File: config.mk
export PLATFORM = asap7
export DESIGN_NAME = rtc_time_writer_flat
export DESIGN_NICKNAME = d
export VERILOG_FILES = /design/src/rtl/rtc_time_writer_if.sv /design/src/rtl/rtc_time_writer.sv /design/src/flat_wrapper.sv
export SDC_FILE = /design/constraint.sdc
export NUM_CORES = 1
export LEC_CHECK = 0
export BUFFER_PORTS_ARGS = -buffer_cell BUFx2_ASAP7_75t_R
export CAP_MARGIN = 20
export CORE_MARGIN = 1
export CORE_UTILIZATION = 52
export CORNER = BC
export CTS_CLUSTER_DIAMETER = 30
export CTS_CLUSTER_SIZE = 14
export DETAILED_ROUTE_END_ITERATION = 8
export MAX_ROUTING_LAYER = M5
export PLACE_DENSITY = 0.75
export SYNTH_ARGS = -nofsm -noshare
export SYNTH_HDL_FRONTEND = slang
export SYNTH_SLANG_ARGS = --single-unit
export TNS_END_PERCENT = 1
File: constraint.sdc
# times in ps, capacitances in fF
create_clock -name CLK -period 250 [get_ports CLK]
set_input_delay 37.5 -clock CLK [delete_from_list [all_inputs] [get_ports CLK]]
set_output_delay 37.5 -clock CLK [all_outputs]
set_load 10 [all_outputs]
File: src/rtl/rtc_time_writer_if.sv
// Handshake and RTC parallel-bus bundle for rtc_time_writer.
// master: the edit-register side plus bus observers; slave: the writer itself.
interface rtc_time_writer_if;
  logic       START;
  logic [7:0] SEG_in;
  logic [7:0] MIN_in;
  logic [7:0] HOR_in;
  logic       BUSY;
  logic       DONE;
  logic       ERR;
  logic [7:0] AD_out;
  logic       AD_oe;
  logic       CS_n;
  logic       RD_n;
  logic       WR_n;
  logic       A_D;

  modport master (
    output START, SEG_in, MIN_in, HOR_in,
    input  BUSY, DONE, ERR, AD_out, AD_oe, CS_n, RD_n, WR_n, A_D
  );

  modport slave (
    input  START, SEG_in, MIN_in, HOR_in,
    output BUSY, DONE, ERR, AD_out, AD_oe, CS_n, RD_n, WR_n, A_D
  );
endinterface

File: src/rtl/rtc_time_writer.sv
// rtc_time_writer: validates edited BCD seconds/minutes/hours and writes them
// to the RTC over its multiplexed A/D bus as address/data pairs.
// Optional macro RTC_WR_TRANSFER_EN appends a 0xF2/0xF2 transfer command write.
//
// state  | meaning
// IDLE   | waiting for START, bus released
// CHECK  | one cycle BCD range check of the latched bytes
// SETUP  | AD driven, strobes high (address/data setup)
// STROBE | CS_n/WR_n low for T_PULSE cycles
// HOLD   | strobes high, AD still driven
// GAP    | AD released for T_GAP cycles, then next phase or finish
// FINISH | one cycle, DONE pulses as it leaves
module rtc_time_writer #(
  parameter int T_PULSE = 10,
  parameter int T_GAP   = 5
) (
  input  logic              CLK,
  input  logic              RST_N,
  rtc_time_writer_if.slave  bus
);

  localparam int TMAX = (T_PULSE > T_GAP) ? T_PULSE : T_GAP;
  localparam int CW   = (TMAX > 1) ? $clog2(TMAX) : 1;
  localparam logic [CW-1:0] PULSE_LD = CW'(T_PULSE - 1);
  localparam logic [CW-1:0] GAP_LD   = CW'(T_GAP - 1);
`ifdef RTC_WR_TRANSFER_EN
  localparam logic [1:0] LAST_IDX = 2'd3;
`else
  localparam logic [1:0] LAST_IDX = 2'd2;
`endif

  typedef enum logic [2:0] {
    S_IDLE, S_CHECK, S_SETUP, S_STROBE, S_HOLD, S_GAP, S_FINISH
  } state_t;

  state_t        state, state_nxt;
  logic [1:0]    idx, idx_nxt;
  logic          phase, phase_nxt;      // 0 = address, 1 = data
  logic [CW-1:0] cnt, cnt_nxt;
  logic [7:0]    seg_q, seg_nxt;
  logic [7:0]    min_q, min_nxt;
  logic [7:0]    hor_q, hor_nxt;
  logic          busy, busy_nxt;
  logic          done, done_nxt;
  logic          err, err_nxt;
  logic [7:0]    ad_out, ad_out_nxt;
  logic          ad_oe, ad_oe_nxt;
  logic          cs_n, cs_n_nxt;
  logic          wr_n, wr_n_nxt;
  logic          a_d, a_d_nxt;

  function automatic logic bcd_ok(input logic [7:0] s, input logic [7:0] m,
                                  input logic [7:0] h);
    return (s[3:0] <= 4'd9) && (s[7:4] <= 4'd5) &&
           (m[3:0] <= 4'd9) && (m[7:4] <= 4'd5) &&
           (h[3:0] <= 4'd9) && (h <= 8'h23);
  endfunction

  function automatic logic [7:0] addr_byte(input logic [1:0] i);
    case (i)
      2'd0:    return 8'h21;
      2'd1:    return 8'h22;
      2'd2:    return 8'h23;
      default: return 8'hF2;
    endcase
  endfunction

  function automatic logic [7:0] data_byte(input logic [1:0] i, input logic [7:0] s,
                                           input logic [7:0] m, input logic [7:0] h);
    case (i)
      2'd0:    return s;
      2'd1:    return m;
      2'd2:    return h;
      default: return 8'hF2;
    endcase
  endfunction

  // Next-state, sequencing counter and status flags.
  always_comb begin
    state_nxt = state;
    idx_nxt   = idx;
    phase_nxt = phase;
    cnt_nxt   = cnt;
    seg_nxt   = seg_q;
    min_nxt   = min_q;
    hor_nxt   = hor_q;
    busy_nxt  = busy;
    done_nxt  = 1'b0;
    err_nxt   = err;
    unique case (state)
      S_IDLE: begin
        if (bus.START) begin
          seg_nxt   = bus.SEG_in;
          min_nxt   = bus.MIN_in;
          hor_nxt   = bus.HOR_in;
          err_nxt   = 1'b0;
          busy_nxt  = 1'b1;
          state_nxt = S_CHECK;
        end
      end
      S_CHECK: begin
        if (!bcd_ok(seg_q, min_q, hor_q)) begin
          err_nxt   = 1'b1;
          state_nxt = S_FINISH;
        end else begin
          idx_nxt   = 2'd0;
          phase_nxt = 1'b0;
          state_nxt = S_SETUP;
        end
      end
      S_SETUP: begin
        cnt_nxt   = PULSE_LD;
        state_nxt = S_STROBE;
      end
      S_STROBE: begin
        if (cnt == '0) state_nxt = S_HOLD;
        else           cnt_nxt   = cnt - CW'(1);
      end
      S_HOLD: begin
        cnt_nxt   = GAP_LD;
        state_nxt = S_GAP;
      end
      S_GAP: begin
        if (cnt != '0) begin
          cnt_nxt = cnt - CW'(1);
        end else if (!phase) begin
          phase_nxt = 1'b1;
          state_nxt = S_SETUP;
        end else if (idx != LAST_IDX) begin
          idx_nxt   = idx + 2'd1;
          phase_nxt = 1'b0;
          state_nxt = S_SETUP;
        end else begin
          state_nxt = S_FINISH;
        end
      end
      S_FINISH: begin
        done_nxt  = 1'b1;
        busy_nxt  = 1'b0;
        state_nxt = S_IDLE;
      end
      default: state_nxt = S_IDLE;
    endcase
  end

  // Bus outputs decoded from the next state so the strobes come straight from flops.
  always_comb begin
    ad_out_nxt = 8'h00;
    ad_oe_nxt  = 1'b0;
    cs_n_nxt   = 1'b1;
    wr_n_nxt   = 1'b1;
    a_d_nxt    = 1'b1;
    if (state_nxt == S_SETUP || state_nxt == S_STROBE || state_nxt == S_HOLD) begin
      ad_oe_nxt  = 1'b1;
      a_d_nxt    = phase_nxt;
      ad_out_nxt = phase_nxt ? data_byte(idx_nxt, seg_nxt, min_nxt, hor_nxt)
                             : addr_byte(idx_nxt);
      if (state_nxt == S_STROBE) begin
        cs_n_nxt = 1'b0;
        wr_n_nxt = 1'b0;
      end
    end
  end

  // State, datapath and output registers; reset releases the bus at once.
  always_ff @(posedge CLK or negedge RST_N) begin
    if (!RST_N) begin
      state  <= S_IDLE;
      idx    <= 2'd0;
      phase  <= 1'b0;
      cnt    <= '0;
      seg_q  <= 8'h00;
      min_q  <= 8'h00;
      hor_q  <= 8'h00;
      busy   <= 1'b0;
      done   <= 1'b0;
      err    <= 1'b0;
      ad_out <= 8'h00;
      ad_oe  <= 1'b0;
      cs_n   <= 1'b1;
      wr_n   <= 1'b1;
      a_d    <= 1'b1;
    end else begin
      state  <= state_nxt;
      idx    <= idx_nxt;
      phase  <= phase_nxt;
      cnt    <= cnt_nxt;
      seg_q  <= seg_nxt;
      min_q  <= min_nxt;
      hor_q  <= hor_nxt;
      busy   <= busy_nxt;
      done   <= done_nxt;
      err    <= err_nxt;
      ad_out <= ad_out_nxt;
      ad_oe  <= ad_oe_nxt;
      cs_n   <= cs_n_nxt;
      wr_n   <= wr_n_nxt;
      a_d    <= a_d_nxt;
    end
  end

  assign bus.BUSY   = busy;
  assign bus.DONE   = done;
  assign bus.ERR    = err;
  assign bus.AD_out = ad_out;
  assign bus.AD_oe  = ad_oe;
  assign bus.CS_n   = cs_n;
  assign bus.RD_n   = 1'b1;
  assign bus.WR_n   = wr_n;
  assign bus.A_D    = a_d;

endmodule

File: src/flat_wrapper.sv
// flat-port wrapper written by rule: the top's interface ports become plain ports
module rtc_time_writer_flat 
#(
  parameter int T_PULSE = 10,
  parameter int T_GAP   = 5
)
  (CLK, RST_N, bus_START, bus_SEG_in, bus_MIN_in, bus_HOR_in, bus_BUSY, bus_DONE, bus_ERR, bus_AD_out, bus_AD_oe, bus_CS_n, bus_RD_n, bus_WR_n, bus_A_D);
  rtc_time_writer_if bus_i ();
  input  logic CLK;
  input  logic RST_N;
  input wire logic [$bits(bus_i.START)-1:0] bus_START;
  input wire logic [$bits(bus_i.SEG_in)-1:0] bus_SEG_in;
  input wire logic [$bits(bus_i.MIN_in)-1:0] bus_MIN_in;
  input wire logic [$bits(bus_i.HOR_in)-1:0] bus_HOR_in;
  output wire logic [$bits(bus_i.BUSY)-1:0] bus_BUSY;
  output wire logic [$bits(bus_i.DONE)-1:0] bus_DONE;
  output wire logic [$bits(bus_i.ERR)-1:0] bus_ERR;
  output wire logic [$bits(bus_i.AD_out)-1:0] bus_AD_out;
  output wire logic [$bits(bus_i.AD_oe)-1:0] bus_AD_oe;
  output wire logic [$bits(bus_i.CS_n)-1:0] bus_CS_n;
  output wire logic [$bits(bus_i.RD_n)-1:0] bus_RD_n;
  output wire logic [$bits(bus_i.WR_n)-1:0] bus_WR_n;
  output wire logic [$bits(bus_i.A_D)-1:0] bus_A_D;
  assign bus_i.START = bus_START;
  assign bus_i.SEG_in = bus_SEG_in;
  assign bus_i.MIN_in = bus_MIN_in;
  assign bus_i.HOR_in = bus_HOR_in;
  assign bus_BUSY = bus_i.BUSY;
  assign bus_DONE = bus_i.DONE;
  assign bus_ERR = bus_i.ERR;
  assign bus_AD_out = bus_i.AD_out;
  assign bus_AD_oe = bus_i.AD_oe;
  assign bus_CS_n = bus_i.CS_n;
  assign bus_RD_n = bus_i.RD_n;
  assign bus_WR_n = bus_i.WR_n;
  assign bus_A_D = bus_i.A_D;
  rtc_time_writer #(.T_PULSE(T_PULSE), .T_GAP(T_GAP)) u_core (.CLK(CLK), .RST_N(RST_N), .bus(bus_i));
endmodule
# == Yosys cells after proc, flatten, opt, wreduce, memory -nomap -nowiden ==
# Cells that the tools add are included.
# classes
n_addsub,2
order_cmp,6
n_eq_ne,16
n_mux,40
reduce_logical,17
# ops
operator,n
$mux 8,8
$pmux 8 s3,2
$mux 3,6
$pmux 3 s6,1
$pmux 4 s4,1
$eq 3x2->1 const B,4
$eq 3x3->1 const B,4
$le 4x4->1 const B,3
$mux 1,12
$le 4x3->1 const B,2
$le 8x6->1 const B,1
$mux 2,4
$mux 4,2
$ne 2x2->1 const B,4
$reduce_bool 4->1,2
$pmux 1 s2,3
$reduce_and 3->1,2
$logic_and 1x1->1,5
$logic_not 4->1,1
$pmux 2 s2,1
$reduce_bool 2->1,2
$sub 4x1->4 const B,1
$eq 3x1->1 const B,1
$logic_not 3->1,1
7 further kinds,8
# totals
register_bits,48
in_bits,27
out_inout_bits,16
wordCells,95

# == Longest topological paths before layout ==
# Gate-level depths: netlist (run 1).
# logic_depth
depth_word,12
mapped_depth,9
depth_no_buf,7

# == Worst setup path after synthesis (run 1) ==
# No wires, ideal clock.
# synth_path
kind,reg-to-reg
from,register u_core.cnt[0]
to,"register u_core.ad_out[2], in the netlist u_core.bus.AD_out[2]"
setup_ps,14.8
arrival_time_ps,204.6
required_time_ps,235.2
slack_ps,30.6
stages_incl_launch_ff,8
path_buffers,1
period_less_slack_ps,219.4
path_cell_list,DFFASRHQNx1 -> AND4x1 -> BUFx6f -> AND4x2 -> AO221x1 -> AO21x2 -> AO222x2 -> AND3x2
# synth_between
elab_chain_len,7
elab_cells_between_ends,20
classes_between,5 x eq/ne; 10 x mux; 5 x reduce/logical
# synth_rtl
item,line,rtl
start: declaration,rtc_time_writer.sv:39,"logic [CW-1:0] cnt, cnt_nxt;"
start signal: assignment,rtc_time_writer.sv:187,cnt <= cnt_nxt;
$reduce_bool 4->1 / $logic_not 4->1 (equally long branches),"rtc_time_writer.sv:124, rtc_time_writer.sv:116",
$mux 2 (tied with other cells),rtc_time_writer.sv:124,if (cnt != '0) begin
$pmux 2 s2 / $pmux 3 s6 (equally long branches),rtc_time_writer.sv:90,unique case (state)
$eq 2x2->1 (tied with other cells),rtc_time_writer.sv:70,case (i)
$pmux 8 s3 / $logic_or 1x1->1 (equally long branches),"rtc_time_writer.sv:70, rtc_time_writer.sv:153",
$mux 8 / $logic_or 1x1->1 (equally long branches),"rtc_time_writer.sv:156, rtc_time_writer.sv:153",
$mux 8 (*),rtc_time_writer.sv:153,if (state_nxt == S_SETUP || state_nxt == S_STROBE || state_nxt == S_HOLD) begin
via u_core.ad_out_nxt[2],rtc_time_writer.sv:46,"logic [7:0] ad_out, ad_out_nxt;"
end signal: assignment,rtc_time_writer.sv:194,ad_out <= ad_out_nxt;
end: declaration,rtc_time_writer.sv:46,
# The timed path passes the listed nets; every way through them passes the cells marked *.
# A chain may end at the register's enable or synchronous reset.

# == Final worst setup path (run 1) ==
# layout_path
from,register u_core.cnt[2]
to,"register u_core.ad_out[3], in the netlist u_core.bus.AD_out[3]"
# Same word-level chain as after synthesis.

==> results of run 1 <==
==> logic make-up (layout without fill, tap and decap cells) <==
group / count (synthesis) / in the layout / share of synthesized area (%)
flops: 48 / 48 / 47.8
simple gates: 79 / 79 / 19.0
buf+inv: 45 / 89 / 8.00
compound gates: 85 / 85 / 25.0
other cells: 1 / 49 / 0.115
==> registers in the layout, indices dropped and copies added, names as in the netlist <==
name,count
u_core.cnt,4
u_core.bus.AD_oe,1
u_core.bus.BUSY,1
u_core.idx,2
u_core.bus.ERR,1
u_core.min_q,8
u_core.bus.A_D,1
u_core.phase,1
u_core.hor_q,8
u_core.state,3
u_core.bus.DONE,1
u_core.bus.CS_n,1
u_core.seg_q,8
u_core.bus.AD_out,8
==> metrics by stage <==
| step | worst slack (ps) | utilization (%) | std cells | power (uW) | hold WS, ps |
|---|---|---|---|---|---|
| 2_1_floorplan | 30.6 | - | 306 | 1290 | 11.7 |
| 3_3_place_gp | 23.3 | 62.4 | 404 | 1380 | 38.3 |
| 3_5_place_dp | 20.6 | 62.4 | 404 | 1390 | 40.1 |
| 4_1_cts | 16.5 | 63.6 | 412 | 1550 | 6.54 |
| 5_1_grt | 10.3 | 63.6 | 412 | 1600 | 4.06 |
| 6_report | 13.5 | 63.6 | 412 | 1550 | 3.26 |
==> path summary, 6_finish.rpt <==
check,start,to,depth (start not counted)
min,RST_N,u_core.hor_q[4],1
max in group asynchronous,RST_N,u_core.cnt[1],2
min in group CLK,bus_SEG_in[2],u_core.seg_q[2],2
min reg2reg,u_core.bus.BUSY,u_core.bus.BUSY,1
max reg2reg,u_core.cnt[2],u_core.bus.AD_out[3],6
max,u_core.cnt[2],u_core.bus.AD_out[3],6
==> where the power goes <==
group	internal (uW)	total (uW)	switching (uW)
Clock	76.2	170	93.8
Combinational	388	850	462
Sequential	452	531	79.3
==> worst register-to-register path, stage by stage, from the launching register on <==
cell	delay (ps)
DFFASRHQNx1_ASAP7_75t_R	54
AND4x1_ASAP7_75t_R	44
AND4x2_ASAP7_75t_R	38
AO221x1_ASAP7_75t_R	24
AO21x2_ASAP7_75t_R	21
AO222x2_ASAP7_75t_R	24
AND3x2_ASAP7_75t_R	20
==> routing by layer <==
layer / share of wire, % / GRT usage, % / vias up
M3: 47 / 15.4 / 165
M7: 0 / - / -
M1: - / - / 1025
M4: 9.8 / 2.08 / 24
M2: 40 / 20.1 / 1494
M5: 2.7 / 2.13 / 0
M6: 0 / - / 0
==> cell type report <==
| type | instances | area [um2] |
|---|---|---|
| fillers | 415 | 25.8 |
| flip-flops and latches | 48 | 18.2 |
| multi-input cells | 164 | 16.8 |
| repair buffers | 53 | 4.04 |
| tie cells | 49 | 2.14 |
| well taps | 62 | 1.81 |
| inverters | 28 | 1.28 |
| clock buffers | 7 | 0.773 |
| clock inverters | 1 | 0.102 |
==> Yosys cell counts (4+ instances only) <==
cell	n	area (um2)
AND2x2_ASAP7_75t_R	12	1.05
AND3x1_ASAP7_75t_R	9	0.787
AND4x1_ASAP7_75t_R	4	0.408
AO21x1_ASAP7_75t_R	21	1.84
AO22x1_ASAP7_75t_R	4	0.525
BUFx2_ASAP7_75t_R	7	0.510
BUFx3_ASAP7_75t_R	5	0.437
DFFASRHQNx1_ASAP7_75t_R	48	18.2
INVx1_ASAP7_75t_R	25	1.09
NAND2x1_ASAP7_75t_R	30	2.62
NOR2x1_ASAP7_75t_R	6	0.525
OA211x2_ASAP7_75t_R	8	0.933
OA21x2_ASAP7_75t_R	32	3.27
OR2x2_ASAP7_75t_R	4	0.350
==> summary.md, run 1 <==
The run finished with clean final reports. Kind of cell with the highest combined delay on the critical path: simple AND/OR/NAND/NOR gates. Together, buffers and inverters on the worst path number 0. Using the TritonRoute via totals, the vias-per-cell ratio works out to 6.57. IR analysis of the VDD net gives a maximum drop of 6.76 mV. In this run the clock root is driven by a BUFx2_ASAP7_75t_R.

For this run, the post-layout net count is 376. Cell with the biggest individual delay on the critical path: DFFASRHQNx1_ASAP7_75t_R. The most frequently used flop master after synthesis is DFFASRHQNx1_ASAP7_75t_R. Before antenna repair, the detailed router went through 3 iterations. The logs give 0 for the max-slew violation count and 0 for the final setup violation count. The power density of the placed cells works out to 34,400 nW/um2. The first-pass GRT wire length was 1170 um.

At the pin with the least slew margin, the transition time is 111 ps. From synthesis to final layout, the design area changed by 18.5%. The tools report the count of yosys warnings during synthesis as 1. After routing the design area is 45.1 um2. In this run, distinct cell masters in the synthesized netlist total 38. The logs give 48 for the clock sink count and 53.6% for the initial core utilization. Detailed routing placed a total of 70 um of wire on M4. The estimated wirelength of the detail-placed design is 557 um, and the aggregate negative setup slack is 0 ps.

Buffers inserted to repair hold after CTS numbered 0. The tools report the type of origin of the critical path as a register. The count of H-tree levels built during CTS was 2. From bottom edge to top edge, the die measures 10.6 um. After clock tree synthesis, the clock-pin slew on the worst setup and hold paths is 33 ps. The core outline area is 71.0 um2, and the proportion of layout cells with a drive suffix above 1 is 38.0%. In this run the tool buffered the top-level ports with 41 buffer cells.

The area of the mapped netlist was 38.1 um2; the minimum period implied by the final worst setup slack was 237 ps. Entering global routing, the biggest net connects 33 pins. Counting the buffers created by CTS gives 5. The number of setup buffers added after CTS was 0; the count of state elements after synthesis was 48. The maximum clock skew at final layout was 4.93 ps. In this run the core area contains 31 standard-cell rows. After global routing the overflow that remains totals 0.

TritonCTS built the clock tree. In the detailed route, the total length drawn on M3 is 334 um. The final route contains 2,708 vias.

The logs give 258 for the synthesized instance count and 65.4% for the headroom to the max-slew limit. The first routing iteration left 66 violations. Dividing the synthesized area by the synthesized cell count gives 0.148 um2. For this design the top-level I/O count stands at 43.

The register-to-register setup slack was 13 ps. The worst setup path is captured at a register. The number of remaining DRC errors was 0.

The worst setup path is of the reg2reg kind. The logs give 2 for the maximum clock insertion buffer count and 279 ps for the required arrival time at the worst endpoint. The part of the cycle the worst path needs works out to 94.6%.

The tools report the length of routed wiring on M2 as 286 um. The commonest non-fill, non-tap cell in the layout is TIEHIx1_ASAP7_75t_R. The data arrival time at the worst-slack endpoint was 265 ps; the global routing usage summed across all routing layers was 10.5%. For this run, the slowest stage of the critical path takes 54 ps.

Once detail routing completed, the nets flagged for antenna violations numbered 0. The async set-or-reset flop fraction in the synthesized netlist is 100%, and the leakage power figure is 0.0219 uW. The clock latency on the worst-skew pair was 42 ps. The number of antenna diodes in the final layout is 0. The maximum fanout count along the critical path came out at 8. The worst hold path belongs to the class in2async. Traced cell by cell, the critical path runs through AND4x1 > AND4x2 > AO221x1 > AO21x2 > AO222x2 > AND3x2.

At the end of routability-driven placement, the weighted congestion stood at 0.587. Gates resized during post-CTS repair numbered 0. Once placement finished, the instance area stood at 44.3 um2.

In the layout the commonest cells are TIEHIx1_ASAP7_75t_R, DFFASRHQNx1_ASAP7_75t_R, BUFx2_ASAP7_75t_R, OA21x2_ASAP7_75t_R, NAND2x1_ASAP7_75t_R. Derived from the worst setup path, the maximum achievable clock frequency is 4230 MHz. The final wirelength was 712 um. After detailed routing, the average wire length per cell comes to 1.73 um.

The max-cap violation count was 0. The die covers 111 um2. Setup repair after global routing left no endpoint under its margin. The floorplan step set the die width to 10.6 um. The hold violation count in the final report is 0, and the number of global-route vias before repair is 2,448. Summing the sequential cell areas from Yosys gives 47.8% of the chip area.
No activity file was read; power rests on OpenSTA's default activity.
==> inputs of run 2 (changes only) <==
Settings changed: MAX_ROUTING_LAYER M5 to unset.
==> summary.md, run 2 (synthesis gave the netlist of run 1 again) <==
The run finished with clean final reports. The site row count came out at 31 (unchanged). Hold violation count in the final report: 0 (unchanged). The run gives 0.534 (-9.0%) as the routability congestion estimate from global placement. Worst setup path startpoint: u_core.cnt[2]. The net count reported at finish is 378 (+0.53%). For the final setup violation count, the log shows 0 (unchanged).

The largest incremental delay on the critical path works out to 54 ps (about the same). Path category of the worst min-delay check: in2reg. Leakage power figure: 0.0217 uW (-0.74%). The tools report the maximum clock insertion buffer count as 2 (unchanged). Number of global-route vias before repair: 2,534 (+3.5%). Initial core utilization: 53.6% (unchanged).

The run gives 111 um2 (unchanged) as the die area. Part of the cycle the worst path needs: 94.8% (+0.16 points). The run gives 48 (unchanged) as the clock sink count. The cell sitting at the root of the clock tree is a BUFx2_ASAP7_75t_R. The run gives 0 ps (unchanged) as the aggregate negative setup slack. Setup repair after global routing left no endpoint under its margin. The run gives 19.5 ps (-1.10 ps) as the post-place setup slack.

The required arrival time at the worst endpoint was 280 ps (about the same). The number of DRC violations after detailed-routing iteration 0 was 87 (+32%). The slowest stage of the critical path belongs to the cell DFFASRHQNx1_ASAP7_75t_R.

The max-slew violation count was 0 (unchanged); the number of gates given a new drive strength after cts was 0 (unchanged). The start-to-end type of the worst setup path was reg2reg. Max-cap violation count: 0 (unchanged). For the count of H-tree levels built during CTS, the log shows 2 (unchanged).

The minimum period implied by the final worst setup slack was 237 ps (+0.391 ps); the setup slack of the critical path after layout was 13.1 ps (-0.391 ps). The area of all placed cells without fillers was 45.2 um2 (+0.26%); the measured slew at the worst slew-check pin was 66.4 ps (-44.4 ps). Clock latency on the worst-skew pair: 43 ps (about the same). For the maximum number of pins on one net before global-route repair, the log shows 21 (-36%).

Leaving out fill and tap cells, the most frequent cells in the layout are TIEHIx1_ASAP7_75t_R, DFFASRHQNx1_ASAP7_75t_R, BUFx2_ASAP7_75t_R, OA21x2_ASAP7_75t_R, NAND2x1_ASAP7_75t_R. The estimated wirelength of the detail-placed design came out at 573 um (+2.9%). The number of remaining DRC errors is 0 (unchanged), and the count of buffers from port buffering is 41 (unchanged). From synthesis to final layout, the design area changed by 18.8%.

The run gives 405 (+0.25%) as the total instance count after detailed placement. The core outline area is 71.0 um2 (unchanged). The tools report the count of pins on the block boundary as 43 (unchanged).

The logs give 79.2% (+14 points) for the headroom to the max-slew limit and 726 um (+2.0%) for the final wirelength. Worst ir drop on vdd: 6.53 mV (-3.5%). The worst register-to-register path begins at u_core.cnt[2]. TritonCTS built the clock tree.

The via density per instance is 6.49 (-1.3%). The power density of the placed cells is 33,600 nW/um2 (-2.3%), and the overflow left after global routing is 0 (unchanged). The total placed instance area was 44.3 um2 (+0.20%). The type of origin of the critical path is a register.

The detail-routed net length per standard cell was 1.75 um (+1.5%). The origin of the worst min-delay path was bus_MIN_in[4]. Leaving out fill and tap cells, the most frequent cell in the layout is TIEHIx1_ASAP7_75t_R.

The worst setup path is captured at a register. For the maximum clock skew at final layout, the log shows 5.59 ps (+0.665 ps). The data arrival time at the worst-slack endpoint was 267 ps (+2 ps). The run gives 414 (+0.49%) as the final standard cell count with taps included and fillers excluded.

For the clock buffer count from CTS, the log shows 5 (unchanged). The clock edge transition at the registers on the reported setup and hold paths was 36 ps (+3 ps); the routed via count was 2,687 (-0.78%). The die width came out at 10.6 um (unchanged).

The proportion of layout cells with a drive suffix above 1 is 38.4% (+0.35 points), and the maximum frequency from static timing analysis is 4220 MHz (-0.17%). First-pass GRT wire length: 1200 um (+2.7%). The maximum fanout count along the critical path works out to 8 (unchanged).

The count of hold-fix buffers inserted at cts was 1 (+1). Antenna diode count: 0 (unchanged). Walking the worst path, the cells encountered are AND4x1 > AND4x2 > AO221x1 > AO21x2 > AO222x2 > AND3x2. The final antenna-violating net count is 0 (unchanged). The number of setup buffers added after CTS was 0 (unchanged). The number of iterations in the first detailed-routing pass came out at 3 (unchanged). Final cell utilization of the core: 63.8% (+0.16 points). The die outline height is 10.6 um (unchanged). The run gives 8.31% (-2.2 points) as the global routing usage summed across all routing layers.
run 2: report_power, final:
| group | switching, uW | internal, uW | leakage, uW |
|---|---|---|---|
| logic | 463 | 388 | 0.0157 |
| clock network | 100 | 36.6 | 0.000409 |
| registers | 79.5 | 452 | 0.00560 |
run 2: layer usage:
layer | vias up | global-route usage (%) | routed length [um]
M1 | 1029 | - | -
M2 | 1479 | 20.2 | 278
M3 | 155 | 16.0 | 351
M4 | 24 | 2.63 | 78
M5 | 0 | 1.86 | 18
M6 | 0 | 0 | 0
M7 | - | 0 | 0
run 2: worst paths after layout:
path | to | depth (start not counted) | slack, ps
worst max register to register | u_core.bus.AD_out[3] | 6 | 13
worst max-delay path | u_core.bus.AD_out[3] | 6 | 13
worst min-delay path | u_core.min_q[4] | 2 | 5
max in group asynchronous | u_core.cnt[2] | 3 | 190
worst min register to register | u_core.bus.BUSY | 1 | 39
min in group asynchronous | u_core.bus.AD_out[3] | 2 | 7
run 2: stage by stage:
stage / hold slack [ps] / total power, uW
after floorplan: 11.7 / 1290
after global placement: 38.3 / 1380
after detailed placement: 40.1 / 1390
after CTS: 5.25 / 1520
after global routing: 3.61 / 1570
final: 5.27 / 1520
run 2: layout make-up:
class | count | area (um2)
Clock buffer | 5 | 0.365
Clock inverter | 3 | 0.467
Multi-Input combinational cell | 164 | 16.8
Timing Repair Buffer | 55 | 4.20
Fill cell | 411 | 25.7
Inverter | 28 | 1.28
Tap cell | 62 | 1.81
Sequential cell | 48 | 18.2
Tie cell | 49 | 2.14
run 2: worst max-delay path, delay by kind of cell (launching register included):
family,cells,cell delay (ps)
and+or+nand+nor,3,100
AOI/OAI and AO/OA,3,69
DFF,1,54
==> inputs of run 3 (changes only) <==
Settings changed: CORE_UTILIZATION 52 to 55, PLACE_DENSITY 0.75 to 0.79.
==> summary.md, run 3 (synthesis gave the netlist of run 1 again) <==
The run finished with clean final reports. The maximum frequency from static timing analysis is 4200 MHz (-0.61%), and the first-pass GRT wire length is 1160 um (-3.3%). The signal on the critical path passes through AND4x1 > AND4x2 > AO221x1 > AO21x2 > AO222x2 > AND3x2.

The run gives 43 ps (about the same) as the clock latency on the worst-skew pair. For the routability congestion estimate from global placement, the log shows 0.559 (+4.7%). The max-slew violation count was 0 (unchanged). The hold violation count in the final report was 0 (unchanged); the total power of the final layout was 1560 uW (+2.4%). The count of hold-fix buffers inserted at cts is 0 (-1), and the area growth from synthesis to final layout is 18.6%. The run gives 5.36 ps (-0.230 ps) as the maximum clock skew at final layout. The die outline height works out to 10.3 um (-2.2%). The detail-routed net length per standard cell is 1.75 um (-0.10%), and the measured slew at the worst slew-check pin is 104 ps (+37.4 ps). In the layout the commonest cells are TIEHIx1_ASAP7_75t_R, DFFASRHQNx1_ASAP7_75t_R, BUFx2_ASAP7_75t_R, OA21x2_ASAP7_75t_R, NAND2x1_ASAP7_75t_R. The number of setup buffers added after CTS was 0 (unchanged). For this design, the slowest cell found on the critical path is DFFASRHQNx1_ASAP7_75t_R. The run gives 2,729 (+1.6%) as the routed via count. For the length of routed wiring on M2, the log shows 266 um (-4.3%). The total instance count after detailed placement is 403 (-0.49%), and the die area is 106 um2 (-4.4%). The library cell used most frequently in the layout, excluding fill and tap cells, is TIEHIx1_ASAP7_75t_R. The run gives 353 um (+0.57%) as the routed wire length on M3. The minimum period implied by the final worst setup slack is 238 ps (+1.46 ps). STA classifies the critical path endpoint as a register. The logs give 0 (unchanged) for the number of remaining DRC errors and 0 ps (unchanged) for the aggregate negative setup slack. Core outline area: 66.9 um2 (-5.7%). Count of buffers from port buffering: 41 (unchanged).

Estimated wirelength of the detail-placed design: 562 um (-1.9%). The run gives 0 (unchanged) as the antenna diode count. The run gives 267 ps (about the same) as the data arrival time at the worst-slack endpoint.

The part of the cycle the worst path needs was 95.4% (+0.59 points); the via density per instance was 6.64 (+2.3%). The maximum number of pins on one net before global-route repair was 33 (+57%); the leakage power figure was 0.0220 uW (+1.5%). The run gives 30 (-3.2%) as the site row count.

The power density of the placed cells works out to 34,500 nW/um2 (+2.6%). The tools report the final antenna-violating net count as 0 (unchanged). Global routing usage summed across all routing layers: 8.30% (-0.010 points).

The max-cap violation count was 0 (unchanged); the clock edge transition at the registers on the reported setup and hold paths was 33 ps (-3 ps). The required arrival time at the worst endpoint is 279 ps (about the same), and the maximum fanout count along the critical path is 8 (unchanged). The run gives 6.10 mV (-6.5%) as the worst ir drop on vdd. The largest incremental delay on the critical path works out to 55 ps (about the same). STA classifies the critical path startpoint as a register. The tree is rooted in a BUFx2_ASAP7_75t_R. The tools report the final setup violation count as 0 (unchanged). The number of gates given a new drive strength after cts was 0 (unchanged); the clock buffer count from CTS was 5 (unchanged).

TritonCTS built the clock tree. The number of global-route vias before repair is 2,467 (-2.6%), and the die width is 10.3 um (-2.2%). The worst hold margin came out at 6.41 ps (+1.14 ps). Proportion of layout cells with a drive suffix above 1: 38.2% (-0.18 points).

Start-to-end type of the worst setup path: reg2reg. The routed length on M4 came out at 77 um (-1.3%). The number of DRC violations after detailed-routing iteration 0 is 45 (-48%). The count of pins on the block boundary is 43 (unchanged). Setup repair after global routing left no endpoint under its margin.

The clock sink count was 48 (unchanged); the overflow left after global routing was 0 (unchanged). The maximum clock insertion buffer count is 2 (unchanged). The count of H-tree levels built during CTS was 2 (unchanged); the final cell utilization of the core was 67.5% (+3.7 points). The worst hold path belongs to the class in2reg.

For the number of iterations in the first detailed-routing pass, the log shows 3 (unchanged). The headroom to the max-slew limit was 67.6% (-12 points). The initial core utilization is 56.9% (+3.2 points), and the final wirelength is 720 um (-0.83%). The net count reported at finish is 377 (-0.26%), and the final standard cell count with taps included and fillers excluded is 411 (-0.72%).
run 3: final timing paths:
check	start	endpoint	slack [ps]	cells after the start
worst min-delay path	bus_SEG_in[3]	u_core.seg_q[3]	6	2
worst min register to register	u_core.bus.BUSY	u_core.bus.BUSY	38	1
worst max register to register	u_core.cnt[2]	u_core.bus.AD_out[3]	12	6
max in group asynchronous	RST_N	u_core.idx[0]	175	2
min in group asynchronous	RST_N	u_core.bus.AD_out[5]	9	1
worst max-delay path	u_core.cnt[2]	u_core.bus.AD_out[3]	12	6
run 3: metal layers:
metal	global-route usage [%]	share of wire (%)
M2	19.4	37
M4	2.43	11
M7	0	0
M5	2.26	3.1
M3	16.4	49
M6	0	0
run 3: metrics by stage:
stage	instance area, um2	worst slack [ps]
6_report	45.2	11.6
5_1_grt	45.2	7.13
4_1_cts	45.2	13.6
3_5_place_dp	44.3	19.7
3_3_place_gp	44.3	22.3
2_1_floorplan	40.2	30.6
run 3: critical path, delay by kind of cell, from the launching register on:
kind / cells / cell delay (ps)
AND/OR/NAND/NOR: 3 / 101
flip-flops: 1 / 55
AO/OA/AOI/OAI: 3 / 67
run 3: power by group:
group          internal, uW  switching, uW
Sequential              452           80.6
Combinational           388            464
Clock                  76.3           96.1
Total                   916            640
run 3: cell type report:
cell class                 instances  area [um2]
inverter                          28        1.28
fill                             392        21.8
timing repair buffer              54        4.13
multi-input combinational        164        16.8
clock buffer                       7       0.773
sequential                        48        18.2
clock inverter                     1       0.102
tap                               60        1.75
tie                               49        2.14
